**src/rtl/latex_uart_tx.sv**
```systemverilog
// latex_uart_tx: byte FIFO feeding a registered 8N1 UART transmitter.
// A NUL byte from the upstream character stream goes out on the wire as a CR/LF pair.
module latex_uart_tx #(
    parameter int unsigned CLK_DIV = 16,
    parameter int unsigned DEPTH   = 8
) (
    input  logic                   clk,
    input  logic                   rst_n,
    input  logic [7:0]             in_data,
    input  logic                   in_valid,
    output logic                   in_ready,
    output logic                   tx,
    output logic                   busy,
    output logic [$clog2(DEPTH):0] fifo_count,
    output logic [15:0]            frame_cnt
);
    // state    | meaning
    // IDLE     | line high, pop next byte when the FIFO holds one
    // START    | start bit (low) for CLK_DIV cycles
    // DATA     | 8 data bits, LSB first, CLK_DIV cycles each
    // STOP     | stop bit (high) for CLK_DIV cycles
    // CRLF_GAP | separator between CR and LF halves of an expanded NUL

    localparam int unsigned AW      = $clog2(DEPTH);
    localparam int unsigned CW      = AW + 1;
    localparam int unsigned TW      = $clog2(CLK_DIV);
    localparam int unsigned GAP_LEN = 0;

    localparam logic [TW-1:0] BIT_LAST = TW'(CLK_DIV - 1);
    localparam logic [TW-1:0] GAP_LAST = TW'((GAP_LEN > 0) ? GAP_LEN - 1 : 0);
    localparam logic [7:0]    CHAR_CR  = 8'h0D;
    localparam logic [7:0]    CHAR_LF  = 8'h0A;

    localparam logic [2:0] IDLE     = 3'd0;
    localparam logic [2:0] START    = 3'd1;
    localparam logic [2:0] DATA     = 3'd2;
    localparam logic [2:0] STOP     = 3'd3;
    localparam logic [2:0] CRLF_GAP = 3'd4;

    logic [7:0]    mem [DEPTH];
    logic [AW-1:0] wr_ptr;
    logic [AW-1:0] rd_ptr;
    logic [CW-1:0] count_q;
    logic          push;
    logic          pop;
    logic [7:0]    head;

    logic [2:0]    state_q;
    logic [TW-1:0] timer_q;
    logic [2:0]    bit_idx_q;
    logic [7:0]    shreg_q;
    logic          lf_pend_q;
    logic          tx_q;
    logic          line_active_q;
    logic [15:0]   frame_cnt_q;
    logic          bit_end;
    logic          gap_end;
    logic          line_bit;

    // Full is judged from the count alone, so a same-cycle pop never admits a push at full.
    assign in_ready   = (count_q < CW'(DEPTH));
    assign push       = in_valid && in_ready;
    assign pop        = (state_q == IDLE) && (count_q != '0);
    assign head       = mem[rd_ptr];
    assign fifo_count = count_q;
    assign frame_cnt  = frame_cnt_q;
    assign tx         = tx_q;

    // line_active_q keeps busy high while the registered line still shows the final stop bit.
    assign busy = (count_q != '0) || (state_q != IDLE) || line_active_q;

    assign bit_end = (timer_q == BIT_LAST);
    assign gap_end = (timer_q == GAP_LAST);

    always_comb begin
        line_bit = 1'b1;
        case (state_q)
            START:   line_bit = 1'b0;
            DATA:    line_bit = shreg_q[0];
            default: line_bit = 1'b1;
        endcase
    end

    always_ff @(posedge clk) begin
        if (push) begin
            mem[wr_ptr] <= in_data;
        end
    end

    always_ff @(posedge clk or negedge rst_n) begin
        if (!rst_n) begin
            wr_ptr  <= '0;
            rd_ptr  <= '0;
            count_q <= '0;
        end else begin
            if (push) begin
                wr_ptr <= wr_ptr + AW'(1);
            end
            if (pop) begin
                rd_ptr <= rd_ptr + AW'(1);
            end
            case ({push, pop})
                2'b10:   count_q <= count_q + CW'(1);
                2'b01:   count_q <= count_q - CW'(1);
                default: count_q <= count_q;
            endcase
        end
    end

    always_ff @(posedge clk or negedge rst_n) begin
        if (!rst_n) begin
            state_q       <= IDLE;
            timer_q       <= '0;
            bit_idx_q     <= '0;
            shreg_q       <= '0;
            lf_pend_q     <= 1'b0;
            tx_q          <= 1'b1;
            line_active_q <= 1'b0;
            frame_cnt_q   <= '0;
        end else begin
            tx_q          <= line_bit;
            line_active_q <= (state_q != IDLE);
            case (state_q)
                IDLE: begin
                    timer_q   <= '0;
                    bit_idx_q <= '0;
                    if (pop) begin
                        state_q   <= START;
                        lf_pend_q <= (head == 8'h00);
                        shreg_q   <= (head == 8'h00) ? CHAR_CR : head;
                    end
                end
                START: begin
                    timer_q <= bit_end ? '0 : timer_q + TW'(1);
                    if (bit_end) begin
                        state_q   <= DATA;
                        bit_idx_q <= '0;
                    end
                end
                DATA: begin
                    timer_q <= bit_end ? '0 : timer_q + TW'(1);
                    if (bit_end) begin
                        shreg_q <= {1'b0, shreg_q[7:1]};
                        if (bit_idx_q == 3'd7) begin
                            state_q <= STOP;
                        end else begin
                            bit_idx_q <= bit_idx_q + 3'd1;
                        end
                    end
                end
                STOP: begin
                    timer_q <= bit_end ? '0 : timer_q + TW'(1);
                    if (bit_end) begin
                        frame_cnt_q <= frame_cnt_q + 16'd1;
                        if (lf_pend_q) begin
                            lf_pend_q <= 1'b0;
                            shreg_q   <= CHAR_LF;
                            // A zero-length gap chains the LF start bit straight onto the CR stop bit.
                            state_q   <= (GAP_LEN == 0) ? START : CRLF_GAP;
                        end else begin
                            state_q <= IDLE;
                        end
                    end
                end
                CRLF_GAP: begin
                    timer_q <= gap_end ? '0 : timer_q + TW'(1);
                    if (gap_end) begin
                        state_q <= START;
                    end
                end
                default: begin
                    state_q <= IDLE;
                    timer_q <= '0;
                end
            endcase
        end
    end

endmodule

```
**config.mk**
```make
export PLATFORM = asap7
export DESIGN_NAME = latex_uart_tx
export DESIGN_NICKNAME = d
export VERILOG_FILES = /design/src/rtl/latex_uart_tx.sv
export SDC_FILE = /design/constraint.sdc
export NUM_CORES = 1
export LEC_CHECK = 0
export ABC_CLOCK_PERIOD_IN_PS = 480
export BUFFER_PORTS_ARGS = -buffer_cell BUFx2_ASAP7_75t_R
export CORE_ASPECT_RATIO = 0.8
export CORE_MARGIN = 1
export CORE_UTILIZATION = 35
export CORNER = TC
export CTS_BUF_LIST = BUFx16f_ASAP7_75t_R
export CTS_CLUSTER_SIZE = 25
export DETAILED_ROUTE_END_ITERATION = 10
export PLACE_DENSITY = 0.51
export SETUP_SLACK_MARGIN = 5.0
export SLEW_MARGIN = 20
export SYNTH_ARGS = -nofsm -noshare
export SYNTH_HDL_FRONTEND = slang
export SYNTH_SLANG_ARGS = --single-unit
```
**constraint.sdc**
```tcl
# times in ps, capacitances in fF
create_clock -name clk -period 480 [get_ports clk]
set_input_delay 72 -clock clk [delete_from_list [all_inputs] [get_ports clk]]
set_output_delay 72 -clock clk [all_outputs]
set_load 1 [all_outputs]
```
==> results_dict.tcl, run 1 <==
set metrics [dict create \
    cts_root_buf "BUFx16f" \
    synth_cell_type_count 30 \
    yosysTopAreaCell "DFFHQNx1" \
    hold_slack_ps 35.34 \
    hold_buffers 0 \
    grt_max_degree 35 \
    drt_first_pass_iters 2 \
    numCtsBuffers 9 \
    layout_common_cells "AO21x1, DFFHQNx1, DFFASRHQNx1, TIEHIx1, AND2x2" \
    cp_num_buf_inv 0 \
    die-area_um2 275.5 \
    finalCritPeriodShare_pct 92.54 \
    seq_area_frac_synth_pct 48.47 \
    r2r_cells 7 \
    dp_hpwl_um 949.3 \
    drive_gt1_share_pct 30.72 \
    rows 48 \
    ys_ff_latch 110 \
    yosysWarningCount 1 \
    ir_worst_vdd_mv 2.649 \
    coreArea_um2 210.7 \
    crit_arrival_ps 474 \
    worst_pin_slew_ps 166.5 \
    clock-sinks 110 \
    nNetsFinal 606 \
    cap_violations 0 \
    tritoncts "built" \
    synth_area_leaders "DFFHQNx1, DFFASRHQNx1, AO21x1" \
    hold_violations 0 \
    start_util_pct 35.35 \
    syn_to_final_growth_pct 12.65 \
    chipHeight_um 15.05 \
    cts_buffer_depth 2 \
    power_uw 496.9 \
    synth_comb_area_leader "simple AND/OR/NAND/NOR gates" \
    path_clk_slew_ps 15 \
    report.final.slew_viol_count 0 \
    min_path_type "input port to async pin" \
    io_pins 34 \
    power_density_nw_per_um2 5923 \
    critPathCaptureType "register" \
    grt_pass1_wl_um 2196 \
    crit_top_cell "OR4x1" \
    layout_min_cycle_time_ps 444.2 \
    ant_nets 0 \
    htree_levels 3 \
    relSlewSlack_pct 47.98 \
    wl_per_cell_um 2.020 \
    syn_avg_cell_area_um2 0.1416 \
    setup_viol 0 \
    finalClockSkew_ps 6.434 \
    synth_adder_area_share_pct 0.2741 \
    overflow 0 \
    synthCells 526 \
    synth_area_um2 74.48 \
    p_leak_nw 81.38 \
    setup_slack_ps 35.81 \
    worstPathMaxFanout 6 \
    critPathKind "register to register" \
    rsz0062_at_grt "false" \
    grt_use_total_pct 6.264 \
    drc 0 \
    synth_compound_area_share_pct 20.93 \
    critPathLaunchType "register" \
    wirelength_um 1404 \
    fin_area_um2 83.89 \
    place.gp.congestion 0.5285 \
    status "finished, final reports clean" \
    tns_ps 0 \
    slowest_stage "DFFASRHQNx1" \
    max_freq_mhz 2251 \
    cp_cell_sequence "OR4x1 > OR3x2 > OR5x1 > OR3x1 > OR4x1 > OR4x1 > XNOR2x1" \
    synth.top_cell.area_share_pct 25.06 \
    clkLatencyLatePin_ps 52 \
    grt_pass1_vias 4337 \
    postCtsSetupRepairBufs 0 \
    place_area_um2 80.25 \
    path_depth 7 \
    dp_slack_ps 36.60 \
    antenna_cells 0 \
    port_buffers 33 \
    yosys.area_share.xor_xnor_pct 4.346 \
    final_common_cell "AO21x1" \
    crit_required_ps 510 \
    vias 4703 \
    synth-simple-area-share_pct 21.20 \
    viasPerCell 6.767 \
    n_fill_cell 1020 \
    initialDrtViolationCount 70 \
    die_w_um 18.31 \
    cp_slowest_stage_delay_ps 77 \
    cts_resized 0 \
    path_delay_family "simple AND/OR/NAND/NOR gates" \
]
[cells in the mapped netlist (all sizes together)]
cell type   n
OAI21      15
AO221       1
INV        37
AND3       10
OR4         5
NOR2       42
XNOR2      18
OA22        6
BUF        26
AO21       78
TIEHI       1
AOI22       1
NOR3        1
OA211       6
AND5        4
OR5         3
OR2        15
OR3        15
AOI21       2
FA          1
XOR2        2
DFFHQN     64
NAND2      34
AND2       45
OAI22       5
AND4        2
OA21       41
DFFASRHQN  46
[worst register-to-register path, stage by stage (launching register included)]
cell	delay [ps]
DFFASRHQNx1	77
OR4x1	61
OR3x2	51
OR5x1	69
OR3x1	50
OR4x1	54
OR4x1	47
XNOR2x1	14
[cell families (layout without fill, tap and decap cells)]
group,after synthesis,count (layout)
fa+ha+maj,1,1
xor+xnor,20,20
compound gates,155,155
simple gates,176,176
other cells,1,46
buf+inv,63,91
flops,110,110
[through the flow]
step	std cells	util (%)
6_report	695	39.83
5_1_grt	695	39.83
4_1_cts	695	39.83
3_5_place_dp	679	38.10
3_3_place_gp	679	38.10
2_1_floorplan	571	-
[power by group]
group / internal, mW / leakage [nW] / switching (mW) / total, mW
combinational: 0.00134 / 54.8 / 0.00793 / 0.00932
sequential: 0.231 / 21.0 / 0 / 0.231
clock: 0.148 / 5.58 / 0.108 / 0.256
total: 0.381 / 81.4 / 0.116 / 0.497
[path summary, 6_finish.rpt]
kind | start | to | slack [ps]
setup / recovery | timer_q[0] | frame_cnt[15] | 36
hold / removal | rst_n | frame_cnt[6] | 35
setup reg to reg | timer_q[0] | frame_cnt[15] | 36
hold reg to reg | shreg_q[7] | shreg_q[7] | 56
max in group asynchronous | rst_n | shreg_q[1] | 347
min in group clk | in_data[6] | mem[4][6] | 56
[final cells by class]
| class | instances | area (um^2) | share of cell area [%] |
|---|---|---|---|
| tie | 46 | 2.012 | 2.398 |
| clock inverter | 6 | 0.4374 | 0.5214 |
| clock buffer | 10 | 3.208 | 3.823 |
| tap | 96 | 2.799 | 3.337 |
| sequential | 110 | 36.10 | 43.03 |
| multi-input combinational | 352 | 34.82 | 41.50 |
| inverter | 37 | 1.618 | 1.929 |
| timing repair buffer | 38 | 2.901 | 3.458 |
[state kept, by name, summed over array words and instances, names as in the netlist, 2 cells and up]
name and count:
mem 64, timer_q 4, fifo_count 4, state_q 2, frame_cnt 16, wr_ptr 3
shreg_q 8, bit_idx_q 3, rd_ptr 3
[routing by layer]
metal | track usage [%] | routed length, um | vias to the layer above
M2 | 15.88 | 656 | 2644
M5 | 1.595 | 34 | 0
M7 | 0 | 0 | -
M6 | 0 | 0 | 0
M3 | 11.12 | 617 | 186
M1 | - | - | 1838
M4 | 2.140 | 96 | 35
No activity file was read; power rests on OpenSTA's default activity.
==> run 2, diff against run 1 <==
Settings changed: PLACE_DENSITY 0.51 to 0.62.
==> run 2 against run 1 <==
  * Critical endpoint unchanged
  * Wire length down 1.0%
  * Design area about the same
  * Die area unchanged
  * Clock skew down 0.25 ps
  * Clock-buffer cell count down 1
  * Critical path depth unchanged
  * Critical path type unchanged
==> results_dict.tcl, run 2 (same netlist as run 1, synthesis figures left out) <==
set metrics [dict create \
    status "finished, final reports clean" \
    min_path_type "input port to async pin" \
    comb_power_share_pct 1.8 \
    r2r-start "timer_q[0]" \
    nNetsFinal 607 \
    drt_first_pass_iters 4 \
    largest-register "mem" \
    port_buffers 33 \
    io_pins 34 \
    grt_use_total_pct 6.247 \
    max_freq_mhz 2355 \
    ir_worst_vdd_mv 3.144 \
    final_common_cell "AO21x1" \
    r2r_setup_slack_ps 55 \
    layout_min_cycle_time_ps 424.6 \
    rsz0062_at_grt "false" \
    grt_pass1_wl_um 2230 \
    start_util_pct 35.35 \
    crit_arrival_ps 454 \
    m4_length_um 108 \
    switching_power_uw 116.1 \
    initialDrtViolationCount 140 \
    postCtsSetupRepairBufs 0 \
    tns_ps 0 \
    p_int_uw 368.1 \
    cts_buffer_depth 2 \
    rows 48 \
    r2r_end "frame_cnt[15]" \
    htree_levels 3 \
    cp_num_buf_inv 0 \
    overflow 0 \
    p_leak_nw 81.04 \
    grt_max_degree 35 \
    critPathCaptureType "register" \
    cts_resized 0 \
    path_clk_slew_ps 14 \
    crit_required_ps 510 \
    grt_pass1_vias 4372 \
    hold_violations 0 \
    drive_gt1_share_pct 31.00 \
    drc 0 \
    critPathLaunchType "register" \
    path_delay_family "simple AND/OR/NAND/NOR gates" \
    numCtsBuffers 9 \
    die_w_um 18.31 \
    finalClockSkew_ps 6.186 \
    die-area_um2 275.5 \
    cp_slowest_stage_delay_ps 75 \
    routed-wl-m3_um 644 \
    cap_violations 0 \
    report.final.slew_viol_count 0 \
    wl_m2_um 592 \
    ant_nets 0 \
    clkLatencyLatePin_ps 51 \
    power_uw 484.3 \
    layout_common_cells "AO21x1, DFFHQNx1, DFFASRHQNx1, TIEHIx1, AND2x2" \
    slowest_stage "DFFASRHQNx1" \
    coreArea_um2 210.7 \
    viasPerCell 6.777 \
    dp_hpwl_um 948.5 \
    wl_per_cell_um 1.997 \
    cts_root_buf "BUFx16f" \
    hold_buffers 0 \
    tritoncts "built" \
    worstPathMaxFanout 6 \
    relSlewSlack_pct 46.13 \
    worst_pin_slew_ps 172.4 \
    clock-sinks 110 \
    setup_viol 0 \
    antenna_cells 0 \
    place.gp.congestion 0.5705 \
    critPathKind "register to register" \
    largest_reg_flops 64 \
    r2r_cells 7 \
    wirelength_um 1390 \
    vias 4717 \
    clockPowerShare_pct 50.4 \
    syn_to_final_growth_pct 12.71 \
    cp_cell_sequence "OR4x1 > OR3x2 > OR5x1 > OR3x1 > OR4x1 > OR4x1 > XNOR2x1" \
    pwr-share-seq_pct 47.8 \
    crit_top_cell "OR4x1" \
    finalCritPeriodShare_pct 88.45 \
    chipHeight_um 15.05 \
    p_sw_share_pct 23.97 \
    power_density_nw_per_um2 5769 \
]
[run 2: cell type report]
cell class              instances  area, um^2
multi-input cells             352       34.82
inverters                      37       1.618
tie cells                      46       2.012
fillers                       998       126.7
clock inverters                 7      0.7727
flip-flops and latches        110       36.10
clock buffers                   9       2.887
repair buffers                 39       2.931
well taps                      96       2.799
[run 2: worst reg2reg max path: cells and delay by family (launching register included)]
kind / cells / stage delay, ps
AND/OR/NAND/NOR: 6 / 316
flip-flops: 1 / 75
XOR/XNOR: 1 / 14
[run 2: worst max-delay path by stage]
stage | from | endpoint | slack, ps | depth (start not counted)
after floorplan | timer_q[0] | frame_cnt[15] | 60 | 7
after global placement | timer_q[0] | frame_cnt[15] | 63 | 7
after detailed placement | timer_q[0] | frame_cnt[15] | 54 | 7
after CTS | timer_q[0] | frame_cnt[15] | 55 | 7
after global routing | timer_q[0] | frame_cnt[15] | 44 | 7
final | timer_q[0] | frame_cnt[15] | 55 | 7
[run 2: per-layer routing]
layer	GRT usage (%)	vias to the layer above	share of wire, %
M7	0	-	0
M6	0	0	0
M5	1.979	0	3.2
M4	2.154	45	7.8
M3	11.64	214	46
M2	14.86	2618	43
M1	-	1840	-
[run 2: through the flow]
step	std cells	instance area (um^2)	setup slack, ps	util [%]	hold slack (ps)
4_1_cts	696	83.94	54.93	39.85	26.15
3_3_place_gp	680	80.28	62.91	38.11	56.59
5_1_grt	696	83.94	44.16	39.85	24.45
6_report	696	83.94	55.44	39.85	27.55
3_5_place_dp	680	80.28	54.16	38.11	57.03
2_1_floorplan	571	76.44	60.33	-	45.33
[run 2: power groups by stage]
stage          clock [mW]  sequential, mW  combinational, mW
2_1_floorplan           0           0.237            0.00298
3_3_place_gp            0           0.237            0.00876
3_5_place_dp            0           0.237            0.00882
4_1_cts             0.248           0.232            0.00883
5_1_grt             0.255           0.231            0.00970
6_report            0.244           0.232            0.00891
==> run 3, diff against run 2 <==
Settings changed: ABC_CLOCK_PERIOD_IN_PS 480 to 455, CORE_MARGIN 1 to 0.75, PLACE_DENSITY 0.62 to unset.
Clock period 480 ps to 455 ps, I/O delays scaled along.
==> run 3 against run 2 <==
  * Maximum frequency increased by 3.0%
  * Die area decreased by 6.0%
  * Clock-buffer cell count unchanged
  * Sequential power increased by 5%
  * Clock power increased by 6%
  * Critical endpoint unchanged
  * Largest cell class unchanged
==> results_dict.tcl, run 3 (same netlist as run 1, synthesis figures left out) <==
set metrics [dict create \
    status "finished, final reports clean" \
    largest_reg_flops 64 \
    layout_common_cells "AO21x1, DFFHQNx1, DFFASRHQNx1, TIEHIx1, AND2x2" \
    overflow 0 \
    finalClockSkew_ps 4.819 \
    critPathKind "register to register" \
    nNetsFinal 607 \
    critPathCaptureType "register" \
    switching_power_uw 123.3 \
    routed-wl-m3_um 638 \
    report.final.slew_viol_count 0 \
    crit_required_ps 485 \
    syn_to_final_growth_pct 12.80 \
    clockPowerShare_pct 50.5 \
    cp_cell_sequence "OR4x1 > OR3x2 > OR5x1 > OR3x1 > OR4x1 > OR4x1 > XNOR2x1" \
    place.gp.congestion 0.5524 \
    hold_violations 0 \
    grt_pass1_wl_um 2166 \
    crit_top_cell "OR4x1" \
    cp_slowest_stage_delay_ps 76 \
    cap_violations 0 \
    coreArea_um2 210.7 \
    path_depth 7 \
    ir_worst_vdd_mv 3.513 \
    grt_max_degree 47 \
    hold_start "in_data[4]" \
    cts_resized 0 \
    r2r_end "frame_cnt[15]" \
    numCtsBuffers 9 \
    grt_pass1_vias 4267 \
    final_common_cell "AO21x1" \
    worstPathMaxFanout 6 \
    min_path_type "input port to register" \
    max_freq_mhz 2425 \
    htree_levels 3 \
    vias 4717 \
    critPathLaunchType "register" \
    cp_num_buf_inv 0 \
    die_w_um 17.81 \
    relSlewSlack_pct 34.70 \
    p_leak_nw 81.38 \
    grt_use_total_pct 6.583 \
    wl_m2_um 612 \
    drc 0 \
    min_path_cells 2 \
    ant_nets 0 \
    viasPerCell 6.777 \
    hold_slack_ps 51.84 \
    pwr-share-seq_pct 47.7 \
    power_uw 511.8 \
    port_buffers 33 \
    m4_length_um 82 \
    start_util_pct 35.35 \
    rsz0062_at_grt "false" \
    wl_per_cell_um 1.971 \
    slowest_stage "DFFASRHQNx1" \
    dp_hpwl_um 909.3 \
    setup_viol 0 \
    r2r-start "timer_q[0]" \
    r2r_cells 7 \
    drive_gt1_share_pct 31.00 \
    p_sw_share_pct 24.09 \
    r2r_setup_slack_ps 43 \
    largest-register "mem" \
    tns_ps 0 \
    path_delay_family "simple AND/OR/NAND/NOR gates" \
    drt_first_pass_iters 2 \
    crit_arrival_ps 443 \
    rows 48 \
    cts_buffer_depth 2 \
    clock-sinks 110 \
    finalCritPeriodShare_pct 90.61 \
    wirelength_um 1372 \
    cts_root_buf "BUFx16f" \
    power_density_nw_per_um2 6092 \
    die-area_um2 259.0 \
    chipHeight_um 14.55 \
    path_clk_slew_ps 14 \
    min_to "mem[4][4]" \
    n_fill_cell 995 \
    antenna_cells 0 \
    postCtsSetupRepairBufs 0 \
    clkLatencyLatePin_ps 50 \
    initialDrtViolationCount 46 \
    hold_buffers 0 \
    io_pins 34 \
    worst_pin_slew_ps 209.0 \
    comb_power_share_pct 1.8 \
    p_int_uw 388.4 \
    layout_min_cycle_time_ps 412.3 \
    tritoncts "built" \
]
==> run 3: cell types whose count changed in the layout (fill, tap and decap cells not counted) <==
cell    before  now
INVx4        2    1
BUFx3        6    5
BUFx6f       0    1
INVx5        1    2
==> run 3: layout make-up <==
cell class,instances,area [um^2],share of cell area (%)
clock buffers,9,2.887,3.436
clock inverters,7,0.7873,0.9372
inverters,37,1.618,1.926
multi-input cells,352,34.82,41.44
flip-flops and latches,110,36.10,42.97
well taps,96,2.799,3.332
tie cells,46,2.012,2.395
repair buffers,39,2.989,3.558
==> run 3: through the flow <==
step                std cells  setup WS (ps)  util (%)  area, um^2
finish                    696          42.71     39.88       84.01
global route              696          33.98     39.88       84.01
CTS                       696          45.90     39.88       84.01
detailed placement        680          44.30     38.14       80.34
global placement          680          54.11     38.14       80.34
floorplan                 571          35.33         -       76.44
==> run 3: how the worst max path moves through the flow <==
stage | from | slack, ps | end
global placement | timer_q[0] | 54 | frame_cnt[15]
detailed placement | timer_q[0] | 44 | frame_cnt[15]
global route | timer_q[0] | 34 | frame_cnt[15]
CTS | timer_q[0] | 46 | frame_cnt[15]
finish | timer_q[0] | 43 | frame_cnt[15]
floorplan | timer_q[0] | 35 | frame_cnt[15]
==> run 3: routing by layer <==
| layer | GRT usage [%] | vias to the layer above | share of wire (%) |
|---|---|---|---|
| M2 | 15.94 | 2649 | 45 |
| M1 | - | 1839 | - |
| M7 | 0 | - | 0 |
| M3 | 12.30 | 189 | 47 |
| M6 | 0 | 0 | 0 |
| M4 | 1.922 | 40 | 6.0 |
| M5 | 2.110 | 0 | 2.8 |
==> run 3: power groups by stage <==
stage / Clock [mW] / Combinational (mW) / Sequential (mW)
finish: 0.258 / 0.00926 / 0.244
global route: 0.270 / 0.0100 / 0.244
floorplan: 0 / 0.00314 / 0.250
CTS: 0.261 / 0.00918 / 0.244
global placement: 0 / 0.00909 / 0.250
detailed placement: 0 / 0.00916 / 0.250
